--- src/rtl/mac_pe.sv ---
// rtl/mac_pe.sv - output-stationary MAC processing element; optional saturation via MAC_PE_SAT_EN
module mac_pe #(
    parameter int DATA_W     = 8,
    parameter int ACC_W      = 32,
    parameter int MUL_STAGES = 2,
    parameter int SIGNED     = 1
) (
    input  logic              clk,
    input  logic              rst,
    input  logic              en,
    input  logic [DATA_W-1:0] a_in,
    input  logic              a_vld_in,
    input  logic              a_last_in,
    input  logic [DATA_W-1:0] b_in,
    output logic [DATA_W-1:0] a_out,
    output logic              a_vld_out,
    output logic              a_last_out,
    output logic [DATA_W-1:0] b_out,
    output logic [ACC_W-1:0]  c_out,
    output logic              c_vld,
    output logic              c_ovf
);

    localparam int PW = 2 * DATA_W;

    logic [DATA_W-1:0] r_a;
    logic [DATA_W-1:0] r_b;
    logic              r_vld;
    logic              r_last;

    logic signed [PW-1:0] w_a_x;
    logic signed [PW-1:0] w_b_x;
    logic [PW-1:0]        w_prod;

    logic [PW-1:0]         r_p [MUL_STAGES];
    logic [MUL_STAGES-1:0] r_pv;
    logic [MUL_STAGES-1:0] r_pl;

    logic [PW-1:0]    w_p_t;
    logic             w_tv;
    logic             w_tl;
    logic [ACC_W-1:0] w_p_ext;
    logic [ACC_W-1:0] w_base;
    logic [ACC_W-1:0] w_sum;

    logic [ACC_W-1:0] r_acc;
    logic             r_empty;
    logic [ACC_W-1:0] r_c;
    logic             r_cv;

    // Input stage: these registers double as the east/south forwarding outputs
    always_ff @(posedge clk) begin
        if (rst) begin
            r_a    <= '0;
            r_b    <= '0;
            r_vld  <= 1'b0;
            r_last <= 1'b0;
        end else if (en) begin
            r_a    <= a_in;
            r_b    <= b_in;
            r_vld  <= a_vld_in;
            r_last <= a_last_in;
        end
    end

    assign a_out      = r_a;
    assign b_out      = r_b;
    assign a_vld_out  = r_vld;
    assign a_last_out = r_last;

    // Operands are widened to the full product width first so the low PW bits
    // of the multiply are correct for either signedness.
    generate
        if (SIGNED != 0) begin : g_signed
            assign w_a_x   = PW'($signed(r_a));
            assign w_b_x   = PW'($signed(r_b));
            assign w_p_ext = ACC_W'($signed(w_p_t));
        end else begin : g_unsigned
            assign w_a_x   = PW'(r_a);
            assign w_b_x   = PW'(r_b);
            assign w_p_ext = ACC_W'(w_p_t);
        end
    endgenerate

    assign w_prod = w_a_x * w_b_x;

    // Multiplier pipeline: product travels with its valid tag and a last tag
    // that is only set for valid pairs
    always_ff @(posedge clk) begin
        if (rst) begin
            r_pv <= '0;
            r_pl <= '0;
            for (int i = 0; i < MUL_STAGES; i++) begin
                r_p[i] <= '0;
            end
        end else if (en) begin
            r_p[0]  <= w_prod;
            r_pv[0] <= r_vld;
            r_pl[0] <= r_vld & r_last;
            for (int i = 1; i < MUL_STAGES; i++) begin
                r_p[i]  <= r_p[i-1];
                r_pv[i] <= r_pv[i-1];
                r_pl[i] <= r_pl[i-1];
            end
        end
    end

    assign w_p_t = r_p[MUL_STAGES-1];
    assign w_tv  = r_pv[MUL_STAGES-1];
    assign w_tl  = r_pl[MUL_STAGES-1];

    // An empty accumulator adds to zero, which loads the first product directly
    assign w_base = r_empty ? '0 : r_acc;

`ifdef MAC_PE_SAT_EN
    logic [ACC_W:0] w_sum_x;
    logic           w_clamp;
    logic           r_sticky;
    logic           r_ovf;

    // Widened add, then clamp to the representable range on overflow
    always_comb begin
        w_sum_x = '0;
        w_clamp = 1'b0;
        w_sum   = '0;
        if (SIGNED != 0) begin
            w_sum_x = {w_base[ACC_W-1], w_base} + {w_p_ext[ACC_W-1], w_p_ext};
            w_clamp = w_sum_x[ACC_W] ^ w_sum_x[ACC_W-1];
            if (!w_clamp) begin
                w_sum = w_sum_x[ACC_W-1:0];
            end else if (w_sum_x[ACC_W]) begin
                w_sum = {1'b1, {(ACC_W-1){1'b0}}};
            end else begin
                w_sum = {1'b0, {(ACC_W-1){1'b1}}};
            end
        end else begin
            w_sum_x = {1'b0, w_base} + {1'b0, w_p_ext};
            w_clamp = w_sum_x[ACC_W];
            w_sum   = w_clamp ? '1 : w_sum_x[ACC_W-1:0];
        end
    end

    // Sticky clamp flag per stream, published with the result and cleared with empty
    always_ff @(posedge clk) begin
        if (rst) begin
            r_sticky <= 1'b0;
            r_ovf    <= 1'b0;
        end else if (en && w_tv) begin
            r_sticky <= w_tl ? 1'b0 : (r_sticky | w_clamp);
            if (w_tl) begin
                r_ovf <= r_sticky | w_clamp;
            end
        end
    end

    assign c_ovf = r_ovf;
`else
    assign w_sum = w_base + w_p_ext;
    assign c_ovf = 1'b0;
`endif

    // Accumulator tail: a last-tagged product publishes the sum and re-arms empty
    always_ff @(posedge clk) begin
        if (rst) begin
            r_acc   <= '0;
            r_empty <= 1'b1;
            r_c     <= '0;
            r_cv    <= 1'b0;
        end else if (en) begin
            r_cv <= w_tv & w_tl;
            if (w_tv) begin
                r_acc   <= w_sum;
                r_empty <= w_tl;
                if (w_tl) begin
                    r_c <= w_sum;
                end
            end
        end
    end

    assign c_out = r_c;
    assign c_vld = r_cv;

endmodule

--- config.mk ---
export PLATFORM = asap7
export DESIGN_NAME = mac_pe
export DESIGN_NICKNAME = d
export VERILOG_FILES = /design/src/rtl/mac_pe.sv
export SDC_FILE = /design/constraint.sdc
export NUM_CORES = 1
export LEC_CHECK = 0
export ABC_AREA = 0
export ABC_CLOCK_PERIOD_IN_PS = 720
export BUFFER_PORTS_ARGS = -buffer_cell BUFx2_ASAP7_75t_R
export CAP_MARGIN = 5
export CORE_ASPECT_RATIO = 0.8
export CORE_MARGIN = 0.5
export CORE_UTILIZATION = 47
export CORNER = BC
export CTS_BUF_LIST = BUFx2_ASAP7_75t_R BUFx4_ASAP7_75t_R BUFx8_ASAP7_75t_R
export DETAILED_ROUTE_END_ITERATION = 16
export PLACE_DENSITY = 0.68
export SLEW_MARGIN = 20
export SYNTH_ARGS = -nofsm -noshare
export SYNTH_HDL_FRONTEND = slang
export SYNTH_SLANG_ARGS = --single-unit
--- constraint.sdc ---
# times in ps, capacitances in fF
create_clock -name clk -period 720 [get_ports clk]
set_clock_uncertainty 15 [all_clocks]
set_input_delay 108 -clock clk [delete_from_list [all_inputs] [get_ports clk]]
set_output_delay 108 -clock clk [all_outputs]
set_load 2 [all_outputs]
==> reports/summary.txt, run 1 <==
Clk sink count -> 120
Drt wl/cell -> 2.012 microns
Post-CTS Setup Bufs -> 0
1st-pass router iterations -> 4
Cells after synthesis -> 1179
First-pass GRT wire length -> 4.357 mm
Fillcell total -> 1583
Htree depth -> 4
XOR/XNOR share of the synthesized area -> 0.1167
Simple logic cell fraction of the synthesized area -> 0.2294
Vias per Instance -> 7.543
WL final -> 2.652 mm
Largest family of logic cells by synthesized area -> simple AND/OR/NAND/NOR gates
Syn Area/Cell -> 0.1224 sq um
CTS-repair resized insts -> 0
Pint -> 0.0005077 W
Nets -> 1256
Most frequent CP cell -> MAJx2
Clock network power share -> 0.315
Async SR Flop Fraction -> 0
Net Switching -> 0.0002348 W
CTS Root Buffer Type -> BUFx4
Status -> complete, no violations
Slew @ Worst Pin -> 182.9 ps
Port bufs -> 71
Grt ovf -> 0
RR Startpoint -> b_out[0]$_SDFFE_PP0P_
First-iteration detailed-routing DRC count -> 237
Post-synthesis sequential area ratio -> 0.2425
Max IR drop VDD -> 1727 uV
Initial Utilization -> 0.4797
Hold Vio Cnt, Final -> 0
Fin crit period -> 571.0 ps
Worst min path class -> flop to flop
Sw frac -> 0.3162
Synthesized-area fraction occupied by adder cells -> 0.08315
Primary FF master, synth -> DFFHQNx1
TritonCTS clock tree -> done
Pwr dens -> 4953 nW/um^2
Area delta synth->final -> 3.889%
Worst Setup SP -> b_out[0]$_SDFFE_PP0P_
Placed cell areas -> 145.7 sq um
Gr usage total -> 0.09541
N_diodes -> 0
Startpoint Class -> flop
YS warnings -> 1
Detailed placement HPWL -> 1.928 mm
Hold-fix buffers, CTS -> 0
Mapped cell area -> 144.3 sq um
Sequential share of power -> 0.399
Area fraction in compound gates after synthesis -> 0.2198
Die Height -> 16.67 microns
Leakage power -> 102.1 nW
Slowest stage cell, crit path -> DFFHQNx1
Die Wd -> 20.59 microns
Max cap viols -> 0
Largest net degree at the start of global routing -> 65
Num rows -> 57
Vias -> 9942
RSZ-0062 raised after global routing -> no
Share of cells above drive strength 1 -> 0.3738
Clock Tree Buf Depth -> 2
Fmax -> 1751 MHz
Critical path class -> flop to flop
Area share of the largest cell type after synthesis -> 0.2425
GP Congestion -> 0.5653
Min-delay src -> c_out[23]$_SDFFE_PP0P_
Rel. slew slack -> 0.4284
Period utilization -> 0.7931
Combinational share of power -> 0.286
Final TNS setup -> 0 ps
Largest stage delay on the critical path -> 71 ps
Worst path arrival time -> 599 ps
Final Max Tran Viols -> 0
Hold slack -> 20.71 ps
Final setup violation count -> 0
Post-Synthesis Net Count -> 1244
CP cell instances -> INVx1 > OA211x2 > OR2x2 > FAx1 > XOR2x2 > FAx1 > INVx1 > FAx1 > MAJx2 > MAJx2 > MAJx2 > MAJx2 > MAJx2 > MAJx2 > MAJx2 > MAJx2 > XNOR2x2 > AOI21x1
Dominant cells by area after synthesis -> DFFHQNx1 24%, XNOR2x2 8.9%, OA211x2 7.0%
Antenna Violating Nets Remaining -> 0
Clock Pin Slew Worst Setup and Hold Paths -> 13 ps
DRC Markers -> 0
Crit path required time -> 748 ps
I/O pins -> 73
Cell accounting for the most synthesized area -> DFFHQNx1
Synth unique cells -> 57
Num CTS Buffers -> 17
Buf+Inv Stages, Crit Path -> 2
Core Footprint -> 300.8 sq um
Die area -> 343.3 sq um
Flop and latch count out of synthesis -> 120
Vias in the first global route -> 9020
Worst-skew pair later-pin latency -> 59 ps
Max FO, Critical Path -> 15
Crit path max-delay family -> adder cells
Crit. End Element -> flop
Fin area -> 149.9 sq um
## registers in the layout, indices dropped and copies added, names as in the netlist
register	count
c_out	32
r_acc	32
r_p	32
a_out	8
b_out	8
r_pl	2
r_pv	2
a_last_out	1
a_vld_out	1
c_vld	1
r_empty	1
## per-stage QoR
stage | cells | util | total power, W | setup WS, ps
5_1_grt | 1318 | 0.4984 | 0.0007635 | 127.4
3_5_place_dp | 1286 | 0.4844 | 0.0005166 | 154.4
4_1_cts | 1318 | 0.4984 | 0.0007453 | 148.5
2_1_floorplan | 1179 | - | 0.0005027 | 201.2
3_3_place_gp | 1286 | 0.4844 | 0.0005154 | 160.1
6_report | 1318 | 0.4984 | 0.0007426 | 149.0
## final cells by class
cell class | count | area, sq um | area share
Clock buffer | 24 | 3.616 | 0.02412
Inverter | 178 | 7.829 | 0.05222
Timing Repair Buffer | 79 | 5.876 | 0.03919
Multi-Input combinational cell | 794 | 93.68 | 0.6248
Sequential cell | 120 | 34.99 | 0.2334
Tie cell | 1 | 0.04374 | 0.0002917
Tap cell | 114 | 3.324 | 0.02217
Clock inverter | 8 | 0.5686 | 0.003793
## kinds of logic (layout without fill, tap and decap cells)
logic type	Yosys count	count (layout)
buf+inv	264	289
fa+ha+maj	67	67
simple gates	355	355
compound gates	268	268
other cells	1	1
flops	120	120
xor+xnor	104	104
## worst reg2reg max path, delay by kind of cell, from the launching register on
kind	cells	stage delay, ps
adder cells (fa/ha/maj)	11	304
XOR/XNOR	2	51
AND/OR/NAND/NOR	1	18
AO/OA/AOI/OAI	2	47
buffers and inverters	2	50
flip-flops	1	71
## power by group through the flow
stage	clock, W	sequential, W	combinational (W)
floorplan	0	0.000290	0.000213
global route	0.000244	0.000297	0.000223
detailed placement	0	0.000304	0.000213
global placement	0	0.000303	0.000212
CTS	0.000236	0.000296	0.000213
finish	0.000234	0.000296	0.000212
## synth_stat cells (4+ instances only)
| library cell | number |
|---|---|
| INVx1 | 175 |
| DFFHQNx1 | 120 |
| NAND2x1 | 97 |
| OA211x2 | 86 |
| XNOR2x2 | 80 |
| NOR2x1 | 72 |
| BUFx2 | 65 |
| AO21x1 | 52 |
| FAx1 | 44 |
| AND2x2 | 41 |
| OR3x1 | 38 |
| OAI22x1 | 36 |
| OA21x2 | 33 |
| OR2x2 | 28 |
| MAJx2 | 23 |
| AND3x1 | 21 |
| OR4x1 | 13 |
| XOR2x2 | 13 |
| AND4x1 | 10 |
| OR5x1 | 10 |
| AO22x1 | 9 |
| XNOR2x1 | 9 |
| AO32x1 | 7 |
| OAI21x1 | 7 |
| AOI21x1 | 6 |
| BUFx6f | 6 |
| AND5x1 | 5 |
| AOI22x1 | 5 |
| BUFx3 | 5 |
| NOR3x1 | 5 |
| OR3x2 | 5 |
| AO22x2 | 4 |
| OA22x2 | 4 |
## per-layer routing
layer	track usage	up-vias	routed length, microns
M7	0	-	0
M1	-	3854	-
M2	0.2312	5559	1073
M6	0	0	0
M3	0.1914	461	1316
M4	0.02205	68	208
M5	0.01997	0	52
## cells in the final DEF, fill, tap and decap left out, drive strengths merged, types with 15 or more instances in the layout
| cell type | instances |
|---|---|
| INV | 186 |
| XNOR2 | 89 |
| XOR2 | 15 |
| NAND2 | 97 |
| OA21 | 33 |
| FA | 44 |
| AO21 | 55 |
| OR2 | 28 |
| NOR2 | 73 |
| AND3 | 21 |
| AND2 | 42 |
| DFFHQN | 120 |
| MAJ | 23 |
| OA211 | 86 |
| OR3 | 44 |
| BUF | 103 |
| OAI22 | 36 |
## path summary, 6_finish.rpt
path / endpoint / slack, ps / depth (start not counted)
hold / removal: c_out[23]$_SDFFE_PP0P_ / 21 / 1
setup / recovery: r_p[0][14]$_SDFFCE_PN0P_ / 149 / 18
hold reg to reg: c_out[23]$_SDFFE_PP0P_ / 21 / 1
setup reg to reg: r_p[0][14]$_SDFFCE_PN0P_ / 149 / 18
Note: power is estimated with default switching activity, not from simulation.
==> inputs of run 2 (changes only) <==
--- a/config.mk
+++ b/config.mk
@@ -5,8 +5,8 @@
 export SDC_FILE = /design/constraint.sdc
 export NUM_CORES = 1
 export LEC_CHECK = 0
-export ABC_AREA = 0
-export ABC_CLOCK_PERIOD_IN_PS = 720
+export ABC_AREA = 1
+export ABC_CLOCK_PERIOD_IN_PS = 545
 export BUFFER_PORTS_ARGS = -buffer_cell BUFx2_ASAP7_75t_R
 export CAP_MARGIN = 5
 export CORE_ASPECT_RATIO = 0.8
@@ -15,7 +15,7 @@
 export CORNER = BC
 export CTS_BUF_LIST = BUFx2_ASAP7_75t_R BUFx4_ASAP7_75t_R BUFx8_ASAP7_75t_R
 export DETAILED_ROUTE_END_ITERATION = 16
-export PLACE_DENSITY = 0.68
+export PLACE_DENSITY = 0.69
 export SLEW_MARGIN = 20
 export SYNTH_ARGS = -nofsm -noshare
 export SYNTH_HDL_FRONTEND = slang
==> constraint.sdc (replaced) <==
# times in ps, capacitances in fF
create_clock -name clk -period 545 [get_ports clk]
set_clock_uncertainty 15 [all_clocks]
set_input_delay 81.75 -clock clk [delete_from_list [all_inputs] [get_ports clk]]
set_output_delay 81.75 -clock clk [all_outputs]
set_load 2 [all_outputs]
==> run 2 against run 1 <==
  * Utilization rose by 1.6 points
  * Clock-buffer cell count fell by 5
  * Sequential share of layout area rose by 1.9 points
  * Critical path type unchanged
  * Combinational power fell by 33%
  * Highest routed layer unchanged
  * Register-to-register slack got worse by 97 ps
  * Largest cell class unchanged
==> reports/summary.txt, run 2 <==
Status -> complete, no violations
YS warnings -> 1
Largest net degree at the start of global routing -> 56
Startpoint Class -> flop
Post-Layout Cell Count -> 1244
Primary FF master, synth -> DFFHQNx1
I/O pins -> 73
Hold Vio Cnt, Final -> 0
DRC Markers -> 0
Core Footprint -> 269.3 sq um
Crit path required time -> 577 ps
Fin crit period -> 492.6 ps
Vias in the first global route -> 7962
WL final -> 2.231 mm
Leading cell type in the layout, fill and taps excluded -> INVx1
Post-CTS Setup Bufs -> 0
Slowest stage cell, crit path -> DFFHQNx1
Rel. slew slack -> 0.2953
Max FO, Critical Path -> 8
Crit path max-delay family -> adder cells
Final TNS setup -> 0 ps
Worst-skew pair later-pin latency -> 60 ps
Die area -> 309.4 sq um
RSZ-0062 raised after global routing -> no
Share of cells above drive strength 1 -> 0.2879
Die Wd -> 19.54 microns
Detailed placement HPWL -> 1.702 mm
Final setup violation count -> 0
Cell accounting for the most synthesized area -> DFFHQNx1
Final Max Tran Viols -> 0
Vias -> 8400
Cells after synthesis -> 1074
Num CTS Buffers -> 17
N_diodes -> 0
Hold slack -> 18.09 ps
Fillcell total -> 1409
Pwr dens -> 5926 nW/um^2
Flop and latch count out of synthesis -> 120
First-pass GRT wire length -> 3.719 mm
Grt ovf -> 0
Gr usage total -> 0.09212
Area share of the largest cell type after synthesis -> 0.2707
Nets -> 1188
Clk sink count -> 120
Die Height -> 15.83 microns
Worst path arrival time -> 525 ps
Most frequent CP cell -> AO21x1
Syn Area/Cell -> 0.1203 sq um
Leakage power -> 93.42 nW
Critical path class -> flop to flop
Mapped cell area -> 129.3 sq um
First-iteration detailed-routing DRC count -> 145
Hold-fix buffers, CTS -> 0
Multi-input logic area -> 79.36 sq um
Post-Synthesis Net Count -> 1139
Port bufs -> 71
Max cap viols -> 0
GP Congestion -> 0.5460
Clock Pin Slew Worst Setup and Hold Paths -> 13 ps
Dpl cells -> 1210
Routed M2 length -> 1.015 mm
Htree depth -> 4
Initial Utilization -> 0.4800
M4 WL post-DR -> 134 microns
Register area -> 34.99 sq um
Area delta synth->final -> 7.253%
Post-synthesis sequential area ratio -> 0.2707
CTS Root Buffer Type -> BUFx4
Most frequent cells after synthesis -> 218 x INVx1, 120 x DFFHQNx1, 100 x NOR2x1
CP cell instances -> INVx1 > NAND2x1 > FAx1 > XOR2x2 > FAx1 > INVx1 > FAx1 > NOR2x1 > NOR2x1 > AO21x1 > AO21x1 > AO221x1 > AO21x1 > NAND2x1 > AO21x1 > NOR3x1 > OAI21x1
Slew @ Worst Pin -> 225.5 ps
Async SR Flop Fraction -> 0
Antenna Violating Nets Remaining -> 0
Buf+Inv Stages, Crit Path -> 2
CTS-repair resized insts -> 0
Total power -> 0.0008216 W
Dominant cells by area after synthesis -> DFFHQNx1 27%, XOR2x2 8.4%, INVx1 7.4%
Period utilization -> 0.9038
Most common cell in the netlist -> INVx1
1st-pass router iterations -> 2
Vias per Instance -> 6.752
Num rows -> 54
Most frequent cells in the layout -> 218 x INVx1, 120 x DFFHQNx1, 100 x NOR2x1
Fmax -> 2030 MHz
TritonCTS clock tree -> done
Drt wl/cell -> 1.793 microns
Crit. End Element -> flop
Largest stage delay on the critical path -> 65 ps
Synth unique cells -> 38
M3 WL post-DR -> 1.036 mm
Worst min path class -> input pin to flop
Max IR drop VDD -> 2108 uV
Clock Tree Buf Depth -> 2
-- run 2: cell type report --
cell class / count / area share
timing repair buffer: 81 / 0.04575
sequential: 120 / 0.2524
multi-input combinational: 674 / 0.5725
inverter: 228 / 0.07436
clock buffer: 19 / 0.02345
tap: 108 / 0.02272
tie: 1 / 0.0003155
clock inverter: 13 / 0.008519
-- run 2: logic make-up (layout without fill, tap and decap cells) --
| group | after synthesis | count (layout) | synth area share |
|---|---|---|---|
| adders and majority gates | 45 | 45 | 0.07050 |
| and+or+nand+nor | 254 | 254 | 0.1849 |
| DFF | 120 | 120 | 0.2707 |
| AOI/OAI and AO/OA | 289 | 289 | 0.2518 |
| xor gates and xnor gates | 86 | 86 | 0.1068 |
| other | 1 | 1 | 0.0003384 |
| buffers and inverters | 279 | 341 | 0.1149 |
-- run 2: worst paths after layout --
check                                             from                       end  slack (ps)  cells past startpoint
worst max-delay path             b_out[4]$_SDFFE_PP0P_  r_p[0][14]$_SDFFCE_PN0P_          52                     17
worst min-delay path                         a_last_in   a_last_out$_SDFFE_PP0P_          18                      2
worst max register to register   b_out[4]$_SDFFE_PP0P_  r_p[0][14]$_SDFFCE_PN0P_          52                     17
worst min register to register  c_out[17]$_SDFFE_PP0P_    c_out[17]$_SDFFE_PP0P_          21                      1
-- run 2: power by group --
part           total [W]  switching, W  internal [W]
combinational   0.000141     0.0000779     0.0000635
sequential      0.000356     0.0000113      0.000345
clock           0.000324      0.000154      0.000169
-- run 2: through the flow --
step | setup slack (ps) | instance area [sq um] | utilization
after floorplan | 95.49 | 129.3 | -
after global placement | 57.87 | 133.7 | 0.4966
after detailed placement | 50.99 | 133.7 | 0.4966
after CTS | 52.49 | 138.2 | 0.5131
after global routing | 28.29 | 138.6 | 0.5148
final | 52.41 | 138.6 | 0.5148
-- run 2: routing by layer --
| layer | up-vias | share of wire | track usage |
|---|---|---|---|
| M7 | - | 0 | 0 |
| M3 | 317 | 0.46 | 0.1759 |
| M1 | 3382 | - | - |
| M5 | 0 | 0.020 | 0.02082 |
| M2 | 4646 | 0.45 | 0.2305 |
| M4 | 55 | 0.060 | 0.02225 |
| M6 | 0 | 0 | 0 |
==> inputs of run 3 (changes only) <==
--- a/config.mk
+++ b/config.mk
@@ -6,7 +6,7 @@
 export NUM_CORES = 1
 export LEC_CHECK = 0
 export ABC_AREA = 1
-export ABC_CLOCK_PERIOD_IN_PS = 545
+export ABC_CLOCK_PERIOD_IN_PS = 560
 export BUFFER_PORTS_ARGS = -buffer_cell BUFx2_ASAP7_75t_R
 export CAP_MARGIN = 5
 export CORE_ASPECT_RATIO = 0.8
@@ -15,6 +15,7 @@
 export CORNER = BC
 export CTS_BUF_LIST = BUFx2_ASAP7_75t_R BUFx4_ASAP7_75t_R BUFx8_ASAP7_75t_R
 export DETAILED_ROUTE_END_ITERATION = 16
+export MAX_ROUTING_LAYER = M5
 export PLACE_DENSITY = 0.69
 export SLEW_MARGIN = 20
 export SYNTH_ARGS = -nofsm -noshare
==> constraint.sdc (replaced) <==
# times in ps, capacitances in fF
create_clock -name clk -period 560 [get_ports clk]
set_clock_uncertainty 15 [all_clocks]
set_input_delay 84 -clock clk [delete_from_list [all_inputs] [get_ports clk]]
set_output_delay 84 -clock clk [all_outputs]
set_load 2 [all_outputs]
==> run 3 against run 2 <==
  * First-iteration DRC count increased by 6.9%
  * Register-to-register slack gained 14 ps
  * Combinational power down 4%
  * Sequential power shrank 2%
  * Die area stayed put
  * Hold slack improved by 3.1 ps
  * Sequential share of layout area grew 0.16 points
  * Non-clock buffer count decreased by 6
  * Routed wire length increased by 1.4%
  * Utilization is 0.32 points lower
  * Global-route usage is 2.8 points higher
  * Via count is 0.46% lower
  * Highest routed layer unchanged
==> reports/summary.txt, run 3 (same netlist as run 2, synthesis figures left out) <==
Most frequent cells in the layout -> 218 x INVx1, 120 x DFFHQNx1, 100 x NOR2x1
WL final -> 2.263 mm
Rel. slew slack -> 0.2632
I/O pins -> 73
Worst-skew pair later-pin latency -> 59 ps
Max IR drop VDD -> 2101 uV
Leading cell type in the layout, fill and taps excluded -> INVx1
Status -> complete, no violations
DRC Markers -> 0
Area delta synth->final -> 6.576%
Crit path required time -> 591 ps
Max cap viols -> 0
Period utilization -> 0.8807
Clock Tree Buf Depth -> 2
Critical path class -> flop to flop
Largest net degree at the start of global routing -> 56
Nets -> 1182
Final setup violation count -> 0
Final Max Tran Viols -> 0
Vias per Instance -> 6.765
N_diodes -> 0
RSZ-0062 raised after global routing -> no
Num rows -> 54
Worst path arrival time -> 524 ps
Num CTS Buffers -> 17
Die Height -> 15.83 microns
CTS-repair resized insts -> 0
Clk sink count -> 120
Initial Utilization -> 0.4800
CTS Root Buffer Type -> BUFx4
Detailed placement HPWL -> 1.718 mm
First-iteration detailed-routing DRC count -> 155
Grt ovf -> 0
Die Wd -> 19.54 microns
Final TNS setup -> 0 ps
Pwr dens -> 5791 nW/um^2
Worst min path class -> input pin to flop
Post-CTS Setup Bufs -> 0
TritonCTS clock tree -> done
Core Footprint -> 269.3 sq um
Vias in the first global route -> 7912
Antenna Violating Nets Remaining -> 0
1st-pass router iterations -> 4
Post-layout util -> 0.5116
Port bufs -> 71
First-pass GRT wire length -> 3.728 mm
Leakage power -> 92.45 nW
Startpoint Class -> flop
GP Congestion -> 0.6076
Gr usage total -> 0.1203
Crit. End Element -> flop
Fin crit period -> 493.2 ps
Htree depth -> 4
Total power -> 0.0007977 W
Fmax -> 2028 MHz
Drt wl/cell -> 1.831 microns
Vias -> 8361
Hold Vio Cnt, Final -> 0
Clock Pin Slew Worst Setup and Hold Paths -> 14 ps
Share of cells above drive strength 1 -> 0.2828
Die area -> 309.4 sq um
Hold-fix buffers, CTS -> 0
Max FO, Critical Path -> 7
Slew @ Worst Pin -> 235.8 ps
-- run 3: path summary, 6_finish.rpt --
| check | from | endpoint | slack, ps | cells past startpoint |
|---|---|---|---|---|
| setup / recovery | a_out[7]$_SDFFE_PP0P_ | r_p[0][14]$_SDFFCE_PN0P_ | 67 | 17 |
| hold / removal | b_in[6] | b_out[6]$_SDFFE_PP0P_ | 21 | 2 |
| setup reg to reg | a_out[7]$_SDFFE_PP0P_ | r_p[0][14]$_SDFFCE_PN0P_ | 67 | 17 |
| hold reg to reg | c_out[17]$_SDFFE_PP0P_ | c_out[17]$_SDFFE_PP0P_ | 21 | 1 |
-- run 3: metrics by stage --
step                setup WS [ps]  instances  cell area (sq um)  hold WS (ps)
floorplan                   110.5       1074              129.3         20.05
global placement            75.98       1206              133.4         21.02
detailed placement          68.30       1206              133.4         20.93
CTS                         68.24       1236              137.8         19.01
global route                48.07       1236              137.8         17.89
finish                      66.79       1236              137.8         21.22
-- run 3: critical path: stages (launching register included) --
cell	delay, ps
DFFHQNx1	75
NOR2x1	41
FAx1	41
INVx1	15
FAx1	31
INVx1	15
FAx1	30
INVx1	14
FAx1	49
XOR2x2	36
AND2x2	16
AO221x1	21
AO21x1	18
NAND2x1	9
AO21x1	22
OAI21x1	8
NAND2x1	9
OAI21x1	12
-- run 3: layout make-up --
type | instances | area, sq um
Fill cell | 1386 | 131.5
Multi-Input combinational cell | 674 | 79.36
Sequential cell | 120 | 34.99
Inverter | 228 | 10.31
Timing Repair Buffer | 75 | 5.526
Clock buffer | 23 | 3.849
Tap cell | 108 | 3.149
Clock inverter | 7 | 0.5249
Tie cell | 1 | 0.04374
-- run 3: power breakdown --
part / internal, W / switching [W] / total, W
registers: 0.000336 / 0.0000122 / 0.000348
logic: 0.0000603 / 0.0000746 / 0.000135
clock network: 0.000182 / 0.000133 / 0.000315
total: 0.000578 / 0.000220 / 0.000798
-- run 3: routing by layer --
metal	routed length (microns)	share of wire	vias up	GRT usage
M1	-	-	3368	-
M2	1046	0.46	4610	0.2349
M3	1045	0.46	324	0.1779
M4	125	0.055	59	0.01885
M5	45	0.020	0	0.01921
M6	0	0	0	-
M7	0	0	-	-
